[config.mk]
export PLATFORM = asap7
export DESIGN_NAME = bcd_serial_add_ctrl
export DESIGN_NICKNAME = d
export VERILOG_FILES = /design/src/rtl/bcd_serial_add_ctrl.sv
export SDC_FILE = /design/constraint.sdc
export NUM_CORES = 1
export LEC_CHECK = 0
export BUFFER_PORTS_ARGS = -buffer_cell BUFx2_ASAP7_75t_R
export CAP_MARGIN = 20
export CORE_UTILIZATION = 35
export CORNER = BC
export DETAILED_ROUTE_END_ITERATION = 7
export GPL_TIMING_DRIVEN = 0
export SLEW_MARGIN = 0
export SYNTH_ARGS = -nofsm -noshare
export SYNTH_HDL_FRONTEND = slang
export SYNTH_SLANG_ARGS = --single-unit
[constraint.sdc]
# times in ps, capacitances in fF
create_clock -name clk -period 250 [get_ports clk]
set_clock_uncertainty 5 [all_clocks]
set_input_delay 50 -clock clk [delete_from_list [all_inputs] [get_ports clk]]
set_output_delay 50 -clock clk [all_outputs]
set_load 1 [all_outputs]
[src/rtl/bcd_serial_add_ctrl.sv]
// Digit-serial BCD addition controller.
// Drives one shared combinational single-digit BCD adder, one digit pair per
// clock, least-significant digit first, rippling the carry through a register.
// Ports:
//   clk, rst_n              clock, async active-low reset
//   start, a, b, cin        request and operands (packed BCD, digit 0 in [3:0])
//   add_x, add_y, add_cin   digit pair and carry presented to the shared adder
//   add_s, add_cout         adder result (combinational, same cycle)
//   busy, done              RUN indicator, one-cycle completion pulse
//   result, cout, err       packed BCD sum, final carry, invalid-digit flag
module bcd_serial_add_ctrl #(
    parameter int unsigned DIGITS = 4
) (
    input  logic                  clk,
    input  logic                  rst_n,
    input  logic                  start,
    input  logic [4*DIGITS-1:0]   a,
    input  logic [4*DIGITS-1:0]   b,
    input  logic                  cin,
    output logic [3:0]            add_x,
    output logic [3:0]            add_y,
    output logic                  add_cin,
    input  logic [3:0]            add_s,
    input  logic                  add_cout,
    output logic                  busy,
    output logic                  done,
    output logic [4*DIGITS-1:0]   result,
    output logic                  cout,
    output logic                  err
);

    localparam int unsigned W  = 4 * DIGITS;
    localparam int unsigned IW = (DIGITS > 1) ? $clog2(DIGITS) : 1;

    typedef enum logic [1:0] {
        IDLE = 2'd0,
        RUN  = 2'd1,
        DONE = 2'd2
    } state_t;

    state_t          state;
    state_t          state_nxt;
    logic [W-1:0]    a_q;
    logic [W-1:0]    b_q;
    logic [IW-1:0]   idx;
    logic [IW-1:0]   idx_inc_c;
    logic            bad_op_c;
    logic            last_c;
    logic            sum_bad_c;

    // Any operand digit outside 0..9 on the incoming request
    always_comb begin
        bad_op_c = 1'b0;
        for (int i = 0; i < int'(DIGITS); i++) begin
            if (a[4*i +: 4] > 4'd9 || b[4*i +: 4] > 4'd9) begin
                bad_op_c = 1'b1;
            end
        end
    end

    always_comb begin
        last_c    = (idx == IW'(DIGITS - 1));
        sum_bad_c = (add_s > 4'd9);
        idx_inc_c = idx + IW'(1);
    end

    // State register
    always_ff @(posedge clk or negedge rst_n) begin
        if (!rst_n) begin
            state <= IDLE;
        end else begin
            state <= state_nxt;
        end
    end

    // Next-state logic
    always_comb begin
        state_nxt = state;
        case (state)
            IDLE:    if (start) state_nxt = bad_op_c ? DONE : RUN;
            RUN:     if (sum_bad_c || last_c) state_nxt = DONE;
            DONE:    state_nxt = IDLE;
            default: state_nxt = IDLE;
        endcase
    end

    // Datapath and registered outputs. add_x/add_y are preloaded one cycle
    // ahead so the adder sees digit idx during each RUN cycle; add_cin doubles
    // as the ripple-carry register.
    always_ff @(posedge clk or negedge rst_n) begin
        if (!rst_n) begin
            a_q     <= '0;
            b_q     <= '0;
            idx     <= '0;
            add_x   <= '0;
            add_y   <= '0;
            add_cin <= 1'b0;
            busy    <= 1'b0;
            done    <= 1'b0;
            result  <= '0;
            cout    <= 1'b0;
            err     <= 1'b0;
        end else begin
            busy <= (state_nxt == RUN);
            done <= (state_nxt == DONE);
            case (state)
                IDLE: begin
                    if (start) begin
                        a_q    <= a;
                        b_q    <= b;
                        idx    <= '0;
                        result <= '0;
                        cout   <= 1'b0;
                        err    <= bad_op_c;
                        if (!bad_op_c) begin
                            add_x   <= a[3:0];
                            add_y   <= b[3:0];
                            add_cin <= cin;
                        end
                    end
                end
                RUN: begin
                    result[4*int'(idx) +: 4] <= add_s;
                    if (sum_bad_c) begin
                        err <= 1'b1;
                    end
                    if (last_c && !sum_bad_c) begin
                        cout <= add_cout;
                    end
                    if (sum_bad_c || last_c) begin
                        idx     <= '0;
                        add_x   <= '0;
                        add_y   <= '0;
                        add_cin <= 1'b0;
                    end else begin
                        idx     <= idx_inc_c;
                        add_x   <= a_q[4*int'(idx_inc_c) +: 4];
                        add_y   <= b_q[4*int'(idx_inc_c) +: 4];
                        add_cin <= add_cout;
                    end
                end
                default: ;
            endcase
        end
    end

endmodule

---- After elaboration in Yosys (flattened, before gate mapping) ----
Index checks and enable logic that the tools add are counted.
word-level totals
  latch bits .............................. 0
  bits in read-only memories .............. 0
  RAM bits ................................ 0
  flip-flop bits (word level) ............. 65
  output and inout port bits .............. 29
  memories kept ........................... 0
cells by class
  reduce and logical (&&, ||, !) cells .... 14
  equal/unequal tests ..................... 8
  divide/modulo/power cells ............... 0
  muxes and demuxes ....................... 32
  $add $sub $neg .......................... 2
  bitwise logic cells ..................... 0
  $mul .................................... 0
  shift-type cells ........................ 4
  magnitude comparators ................... 9
operators with widths
  kind                                                                      number
  4-bit greater-than comparator (second input constant)                     9
  4-bit negation with 33-bit output                                         1
  4-bit by 33-bit variable shift with 16-bit output (first input constant)  1
  4-bit by 33-bit variable part select with 16-bit output                   1
  16-bit one-hot mux with 2 select lines                                    1
  16-bit by 5-bit variable part select with 4-bit output                    2
  4-bit 2-to-1 mux                                                          6
  16-bit bitwise mux                                                        1
  16-bit 2-to-1 mux                                                         1
  4-bit one-hot mux with 2 select lines                                     2
  1-bit 2-to-1 mux                                                          11
  2-bit 2-to-1 mux                                                          5
  3-bit AND reduction                                                       3
  2-bit != test (second input constant)                                     4
  2-bit one-hot mux with 2 select lines                                     2
  1-bit one-hot mux with 2 select lines                                     3
  1-bit logical OR                                                          5
  2-bit by 1-bit equality test with 1-bit output (second input constant)    2
  2-bit equality test (second input constant)                               2
  2-bit AND reduction                                                       2
  2-bit by 1-bit adder with 2-bit output (second input constant)            1
  2-bit logical NOT                                                         1
  2-bit nonzero test                                                        1
  1-bit logical AND                                                         1
  1-bit logical NOT                                                         1

---- Logic depth before layout (Yosys ltp) ----
Gate-level depths: netlist of run 1.
  word-level depth ........................ 10
  gate-level depth with buffers ........... 6
  depth with buffers taken out ............ 5

---- Worst setup path after synthesis of run 1 ----
OpenSTA, ideal clock, no wires.
  path type ............................... input to register
  start point ............................. input b[5]
  end point ............................... register add_cin
  setup time .............................. 14.6 ps
  arrival ................................. 158.9 ps
  slack ................................... 71.5 ps
  stages .................................. 6
  cells stage by stage .................... OA21x2 > OR4x1 > OA21x2 > BUFx6f > NOR2x2 > OA22x2
between the ends
  cells in the longest elaborated chain, start to end .. 7
RTL lines
  item                            line  text
  from (decl)                     18    input logic [4*DIGITS-1:0] b,
  4-bit greater-than comparator   55    if (a[4*i +: 4] > 4'd9 || b[4*i +: 4] > 4'd9) begin
  1-bit logical OR                55
  1-bit 2-to-1 mux (3 in series)  55
  2-bit != test (no line)         -
  3-bit AND reduction (no line)   -
  to (signal assigned)            118   add_cin <= cin;
  to (signal assigned)            139   add_cin <= add_cout;
  to (decl)                       22    output logic add_cin,
No other way between the ends.
A chain may end at the register's enable or synchronous reset.

---- Final worst setup path of run 1 ----
  start point ............................. register idx[0]
  end point ............................... register add_x[3]
between the ends
  cells in the longest elaborated chain, start to end .. 4
  elaborated cells between the ends (all ways) .. 6
  those cells by class .................... add/sub (1); eq/ne (1); shift (1); mux (2); reduce/logical (1)
RTL lines
  item                                                                                               line      text
  from (decl)                                                                                        45        logic [IW-1:0] idx;
  from (signal assigned)                                                                             136       idx <= idx_inc_c;
  2-bit by 1-bit adder with 2-bit output / 2-bit equality test (equally long branches)               64, 62
  16-bit by 5-bit variable part select with 4-bit output / 1-bit logical OR (equally long branches)  137, 130
  4-bit 2-to-1 mux *                                                                                 130       if (sum_bad_c || last_c) begin
  4-bit one-hot mux with 2 select lines *                                                            106       case (state)
  to (signal assigned)                                                                               116       add_x <= a[3:0];
  to (signal assigned)                                                                               137       add_x <= a_q[4*int'(idx_inc_c) +: 4];
  to (decl)                                                                                          20        output logic [3:0] add_x,
Mark *: on every way between the ends. The rest lies on a longest branch, timed or not.

==> flow_summary.yaml, run 1 <==
run_status:
  outcome: "finished clean"
worst_hold_path:
  min_from: "b[4]"
  holdCritPathClass: "input pin to flip-flop"
setup_path:
  endpoint_kind: "flip-flop"
  crit_slowest_cell: "DFFASRHQNx1"
  crit_chain: "INVx1 -> BUFx2 -> AND3x1 -> AO21x1 -> AO221x1 -> OA22x2"
  crit_path_start_kind: "flip-flop"
  cpPeakStageDelay_ps: 56
  critPathKind: "flip-flop to flip-flop"
  worstPathArrival_ps: 216
  rr_startpoint: "idx[0]"
  critPathLaunch: "idx[0]"
  worst-path-max-fanout: 10
  cp_data_required_time_ps: 278
timing:
  worst_pin_slew_ps: 188
  finalSetupTns_ps: 0
  timing.final.ws_setup_ps: 62.6
  holdWs_ps: 10.0
  slew_violations: 0
  maxSlewHeadroom_pct: 41.3
  hold_viol_final: 0
  finalCritPeriodShare_pct: 75.0
  fmax_mhz: 5340
  rsz0062_at_grt: "no"
  timing.final.crit_period_ps: 187
  setup-violations-final: 0
placement:
  io_buffers: 69
  place_congestion: 0.566
  placed_area_um2: 49.6
  pre_cts_ws_ps: 47.1
  dpl.hpwl_um: 675
synthesis:
  yosysTopAreaCell: "DFFASRHQNx1"
  syn_area_per_cell_um2: 0.149
  synth_commonest_cells: "55 x DFFASRHQNx1, 39 x INVx1, 32 x AO21x1"
  ys_async_sr_fraction_pct: 100
  syn_area_um2: 40.0
  ys_ff_latch: 55
  ys.flop_type: "DFFASRHQNx1"
  synth.area.top_cells: "DFFASRHQNx1 52%, AO21x1 7.0%, OA21x2 5.4%"
  yosys_warnings: 1
  ys_seq_area_share_pct: 52.2
  synth_top_cell_area_share_pct: 52.2
  syn_inst: 268
  post-synth-top-count-cell: "DFFASRHQNx1"
  synth.distinct_cells: 21
global_route:
  track_usage_pct: 6.75
  overflow: 0
  grt_max_degree: 56
  grt_pass1_wl_mm: 1.39
  grt_pass1_vias: 2766
die:
  start_util_pct: 35.7
  die_width_um: 12.7
  die_y_um: 12.7
  pin_count: 70
  rows: 39
  coreArea_um2: 112
  die-area_um2: 161
power_and_ir_drop:
  p_per_area_nw_per_um2: 13800
  max-vdd-ir-drop_mv: 5.72
  power.leakage_nw: 22.2
  power_w: 0.000695
route:
  via_count: 2920
  wl_um: 866
  wl_per_cell_um: 1.82
  drc_errors: 0
  drtAntennaViolNets: 0
  drt_iter0_drc: 61
  drt-pass1-iter-count: 3
  via_per_inst: 6.13
clocking:
  h-tree-depth: 2
  cts_buffers: 5
  clock_sinks: 55
  clock_path_buffers: 2
  cts_setup_buffers: 0
  hold_buffers: 0
  cts-root-buf: "BUFx4"
  insertion_delay_ps: 45
  cts_tree: "built"
  cts.clk_slew.worst_paths_ps: 22
  cts.repair.resized: 0
layout:
  nNetsFinal: 439
  fin_area_um2: 50.3
  syn2layout_area_growth_pct: 25.8
  diodes: 0
  drive_above_1_share_pct: 34.9
flow_run:
  max-cap-violations: 0
[cell type report]
cell class                 count  area (um2)
fill                         619        61.7
sequential                    55        20.8
multi-input combinational    156        16.1
timing repair buffer          69        5.03
tie                           55        2.41
tap                           78        2.27
inverter                      41        1.82
buffer                        15        1.17
clock buffer                   6       0.583
clock inverter                 1      0.0729
[flip-flops by register name, summed over array words and instances (netlist names)]
register and count:
a_q 12, add_cin 1, add_x 4, add_y 4
b_q 12, busy 1, cout 1, done 1
err 1, idx 2, result 16
[kinds of logic after synthesis]
family                 synth area share (%)
and+or+nand+nor                        13.7
buffers and inverters                  7.48
other                                 0.109
DFF                                    52.2
AOI/OAI and AO/OA                      26.6
[per-stage QoR]
step,cells,utilization [%]
finish,476,44.9
global route,476,44.9
CTS,476,44.9
detailed placement,469,44.3
global placement,469,44.3
floorplan,322,-
[power breakdown]
part           total (W)  internal (W)  switching (W)
combinational   0.000209      0.000111      0.0000986
sequential      0.000329      0.000307      0.0000223
clock           0.000157     0.0000558       0.000101
[worst paths after layout]
check	slack, ps	depth (start not counted)	endpoint
max in group asynchronous	170	1	add_y[2]
setup / recovery	63	6	add_x[3]
setup reg to reg	63	6	add_x[3]
hold reg to reg	42	2	result[8]
hold / removal	10	2	b_q[4]
min in group asynchronous	35	1	result[15]
[layout by cell type (no fill, tap or decap), types with 3 or more instances in the layout]
master and count:
OR4x1 3, AO21x1 32, BUFx2 84, OA22x2 9
AO22x1 16, OA21x2 21, NAND2x1 8, AND2x2 13
INVx1 39, DFFASRHQNx1 55, AO221x1 10, TIEHIx1 55
NOR2x1 17, OAI21x1 6, AND3x1 12, BUFx4 5
OR3x1 6
[routing by layer]
metal,GRT usage [%],wire (um),share of wire (%),up-vias
M5,2.08,32,3.7,0
M6,0,0,0,0
M4,2.33,74,8.5,37
M2,16.8,380,44,1607
M3,12.2,378,44,162
M7,0,0,0,-
M1,-,-,-,1114
[critical path, delay by kind of cell (launching register included)]
kind                   cells  cell delay (ps)
AND/OR/NAND/NOR            1               22
flip-flops                 1               56
buffers and inverters      2               46
AO/OA/AOI/OAI              3               47
(Power assumes the default switching activity.)
==> run 2: changes to the inputs <==
- clock period: 250 -> 190 ps (I/O delays scaled with it)
==> run 2 against run 1 <==
Against the previous run: register-to-register slack worse by 55 ps; clock power is 31% higher; first-iteration DRC count fell by 3.3%; total power is 33% higher.
==> flow_summary.yaml, run 2 (synthesized netlist as in run 1, its figures left out) <==
timing:
  rsz0062_at_grt: "no"
  maxSlewHeadroom_pct: 42.2
  finalCritPeriodShare_pct: 96.1
  slew_violations: 0
  fmax_mhz: 5480
  timing.final.ws_setup_ps: 7.39
  worst_pin_slew_ps: 185
  timing.final.crit_period_ps: 183
  setup-violations-final: 0
  hold_viol_final: 0
  holdWs_ps: 1.75
setup_path:
  cp_data_required_time_ps: 217
  path_buf_inv: 2
  critPathKind: "flip-flop to flip-flop"
  crit_slowest_cell: "DFFASRHQNx1"
  worstPathArrival_ps: 209
  cpPeakStageDelay_ps: 56
  endpoint_kind: "flip-flop"
  crit_chain: "AND3x1 -> BUFx2 -> BUFx2 -> AO21x1"
  cp_top_family: "buffers and inverters"
  worst-path-max-fanout: 10
  crit_path_start_kind: "flip-flop"
  cp_common_cell: "BUFx2"
power_and_ir_drop:
  power.share.clock_pct: 22.4
  power.leakage_nw: 23.0
  seq_power_share_pct: 46.9
  switchingPower_w: 0.000293
  p_per_area_nw_per_um2: 17900
  swShare_pct: 31.8
  comb_power_share_pct: 30.7
  max-vdd-ir-drop_mv: 7.56
  internal_power_w: 0.000628
route:
  drtAntennaViolNets: 0
  drc_errors: 0
  via_count: 2948
  via_per_inst: 6.00
  wl_um: 871
  drt-pass1-iter-count: 4
  drt_iter0_drc: 59
  wl_per_cell_um: 1.77
clocking:
  clock_sinks: 55
  cts-root-buf: "BUFx4"
  cts_buffers: 5
  cts_tree: "built"
  clock_path_buffers: 2
  h-tree-depth: 2
  cts.clk_slew.worst_paths_ps: 22
  insertion_delay_ps: 45
layout:
  fillers: 615
  fin_util_pct: 45.9
  drive_above_1_share_pct: 37.3
  largestRegisters: "result x16, a_q x12, b_q x12"
  syn2layout_area_growth_pct: 28.6
  nNetsFinal: 454
  regMostFlops: "result"
  largest_reg_flops: 16
  diodes: 0
  mostFrequentLayoutCell: "BUFx2"
  final_cell_mix: "97 x BUFx2, 55 x DFFASRHQNx1, 55 x TIEHIx1"
die:
  rows: 39
  coreArea_um2: 112
  start_util_pct: 35.7
  die_width_um: 12.7
  die-area_um2: 161
  pin_count: 70
  die_y_um: 12.7
global_route:
  track_usage_pct: 6.79
  use_m4_pct: 2.28
  grt_max_degree: 56
  grt_pass1_wl_mm: 1.41
  grt_util_m3_pct: 12.3
  grtUsagem2_pct: 16.9
  gr-max-usage-layer: "M2"
  overflow: 0
  grt_pass1_vias: 2811
placement:
  pre_cts_ws_ps: -0.945
  dpl.hpwl_um: 675
  place_congestion: 0.566
  io_buffers: 69
run_status:
  outcome: "finished clean"
worst_hold_path:
  holdCritPathClass: "input pin to flip-flop"
flow_run:
  max-cap-violations: 0
==> run 2: cell type report <==
cell class	instances	area [um2]	area share, %
Sequential cell	55	20.8	40.6
Multi-Input combinational cell	156	16.1	31.3
Timing Repair Buffer	84	6.15	12.0
Tie cell	55	2.41	4.68
Tap cell	78	2.27	4.42
Inverter	41	1.82	3.55
Buffer	15	1.17	2.27
Clock buffer	6	0.583	1.13
Clock inverter	1	0.0729	0.142
==> run 2: what timing repair did <==
action / CTS / global route
setup endpoints to repair: 0 / 14
resized for setup: 0 / 0
hold buffers: 10 / 3
endpoints found under the hold margin: 10 / 3
setup buffers: 0 / 2
==> run 2: worst register-to-register path, stage by stage (launching register included) <==
cell and delay (ps):
DFFASRHQNx1 56, AND3x1 31, BUFx2 30, BUFx2 29
AO21x1 21
==> run 2: power by group through the flow <==
stage,registers [W],clock network (W),logic (W)
after floorplan,0.000440,0,0.000191
after global placement,0.000443,0,0.000275
after detailed placement,0.000444,0,0.000277
after CTS,0.000434,0.000209,0.000282
after global routing,0.000436,0.000222,0.000301
final,0.000433,0.000206,0.000283
==> run 2: final timing paths <==
check / start / endpoint / slack (ps) / depth (start not counted)
hold reg to reg: result[8] / result[8] / 42 / 2
setup / recovery: done / b_q[7] / 7 / 4
min in group asynchronous: rst_n / result[15] / 24 / 1
setup reg to reg: done / b_q[7] / 7 / 4
max in group asynchronous: rst_n / add_y[2] / 123 / 1
hold / removal: b[13] / b_q[13] / 2 / 2
==> run 2: layer usage <==
layer	wire length, um	part of all wire, %
M7	0	0
M6	0	0
M5	31	3.6
M4	71	8.2
M3	386	44
M2	383	44
==> run 2: per-stage QoR <==
stage | area [um2] | cells | TNS, ps | total power (W)
after detailed placement | 49.6 | 469 | -7.18 | 0.000721
after global routing | 51.4 | 491 | 0 | 0.000959
final | 51.4 | 491 | 0 | 0.000922
after CTS | 51.0 | 486 | 0 | 0.000925
after global placement | 49.6 | 469 | -11.9 | 0.000718
after floorplan | 42.3 | 322 | 0 | 0.000631
==> run 3: changes to the inputs <==
- CORE_ASPECT_RATIO: not set -> 0.9
==> run 3 against run 2 <==
Against the previous run: clock-buffer cell count increased by 1; critical endpoint is now done; critical path depth decreased by 1; clock power increased by 28%; total power increased by 6.1%; highest routed layer unchanged; largest cell class unchanged; global-route usage about the same; sequential share of layout area decreased by 0.23 points; critical path type is now flip-flop to output pin; first-iteration DRC count decreased by 25%; routed wire length increased by 1.0%; sequential power about the same.
==> flow_summary.yaml, run 3 (synthesized netlist as in run 1, its figures left out) <==
setup_path:
  critPathLaunch: "done"
  critPathKind: "flip-flop to output pin"
  worstPathArrival_ps: 139
  rr_startpoint: "idx[0]"
  endpoint_kind: "output pin"
  worst-path-max-fanout: 4
  cpPeakStageDelay_ps: 53
  cp_data_required_time_ps: 147
  crit_slowest_cell: "DFFASRHQNx1"
  crit_path_start_kind: "flip-flop"
  crit_chain: "BUFx3 -> INVx2 -> BUFx2"
clocking:
  cts-root-buf: "BUFx4"
  insertion_delay_ps: 44
  h-tree-depth: 2
  clock_sinks: 55
  cts_tree: "built"
  cts.clk_slew.worst_paths_ps: 22
  cts_buffers: 5
  clock_path_buffers: 2
die:
  die_y_um: 12.1
  pin_count: 70
  die_width_um: 13.3
  die-area_um2: 161
  start_util_pct: 35.6
  rows: 37
  coreArea_um2: 112
layout:
  syn2layout_area_growth_pct: 29.4
  final_cell_mix: "97 x BUFx2, 55 x DFFASRHQNx1, 55 x TIEHIx1"
  fillers: 610
  fin_area_um2: 51.7
  largest_reg_flops: 16
  nNetsFinal: 455
  mostFrequentLayoutCell: "BUFx2"
  diodes: 0
  drive_above_1_share_pct: 37.6
  largestRegisters: "result x16, a_q x12, b_q x12"
  regMostFlops: "result"
placement:
  io_buffers: 69
  dpl.hpwl_um: 675
  place_congestion: 0.560
  placed_area_um2: 49.5
  pre_cts_ws_ps: -0.494
global_route:
  overflow: 0
  grt_max_degree: 56
  grt_pass1_wl_mm: 1.39
  grt_pass1_vias: 2797
  track_usage_pct: 6.76
timing:
  worst_pin_slew_ps: 197
  timing.final.crit_period_ps: 182
  maxSlewHeadroom_pct: 38.5
  fmax_mhz: 5500
  slew_violations: 0
  finalCritPeriodShare_pct: 95.6
  hold_viol_final: 0
  setup-violations-final: 0
  rsz0062_at_grt: "no"
  holdWs_ps: 3.13
  timing.final.ws_setup_ps: 8.28
power_and_ir_drop:
  p_per_area_nw_per_um2: 18900
  power.leakage_nw: 23.4
  max-vdd-ir-drop_mv: 7.25
  power_w: 0.000978
run_status:
  outcome: "finished clean"
route:
  wl_um: 880
  drtAntennaViolNets: 0
  drt-pass1-iter-count: 4
  via_per_inst: 6.20
  drc_errors: 0
  drt_iter0_drc: 44
  via_count: 3030
  wl_per_cell_um: 1.80
flow_run:
  max-cap-violations: 0
worst_hold_path:
  holdCritPathClass: "input pin to flip-flop"
  min_from: "b[13]"
[run 3: report_power, final]
group          total, W  switching (W)  leakage [nW]  internal [W]
Combinational  0.000283       0.000132          16.6      0.000151
Sequential     0.000432      0.0000280          6.05      0.000404
Clock          0.000263       0.000137         0.810      0.000126
Total          0.000978       0.000297          23.4      0.000681
[run 3: final cells by class]
type	instances	area (um2)	share of cell area (%)
timing repair buffer	85	6.23	12.0
clock inverter	1	0.0729	0.141
tie	55	2.41	4.65
sequential	55	20.8	40.3
tap	74	2.16	4.17
buffer	15	1.17	2.26
clock buffer	7	0.919	1.78
multi-input combinational	156	16.1	31.1
inverter	41	1.82	3.53
[run 3: worst paths after layout]
path,slack [ps],cells past startpoint,to
setup / recovery,8,3,done
hold / removal,3,2,b_q[13]
setup reg to reg,9,6,add_x[3]
hold reg to reg,42,2,result[10]
max in group asynchronous,119,1,a_q[10]
min in group asynchronous,21,1,result[15]
[run 3: metrics by stage]
stage          util [%]  setup TNS (ps)  cells
6_report           46.1               0    489
5_1_grt            46.1               0    489
4_1_cts            45.8               0    485
3_5_place_dp       44.1           -2.27    465
3_3_place_gp       44.1           -6.66    465
2_1_floorplan         -               0    322
[run 3: layer usage]
metal | routed length, um | global-route usage (%)
M7 | 0 | 0
M6 | 0 | 0
M5 | 35 | 2.10
M3 | 395 | 12.1
M4 | 90 | 2.47
M2 | 359 | 16.8
[run 3: repair_timing]
action / 4_1_cts / 5_1_grt
setup buffers: 1 / 1
resized for setup: 0 / 0
hold buffers: 11 / 3
endpoints found under the setup margin: 1 / 4
hold endpoints to repair: 11 / 3
[run 3: critical path, delay by kind of cell, from the launching register on]
kind,cells,cell delay (ps)
DFF,1,53
buffers and inverters,3,42
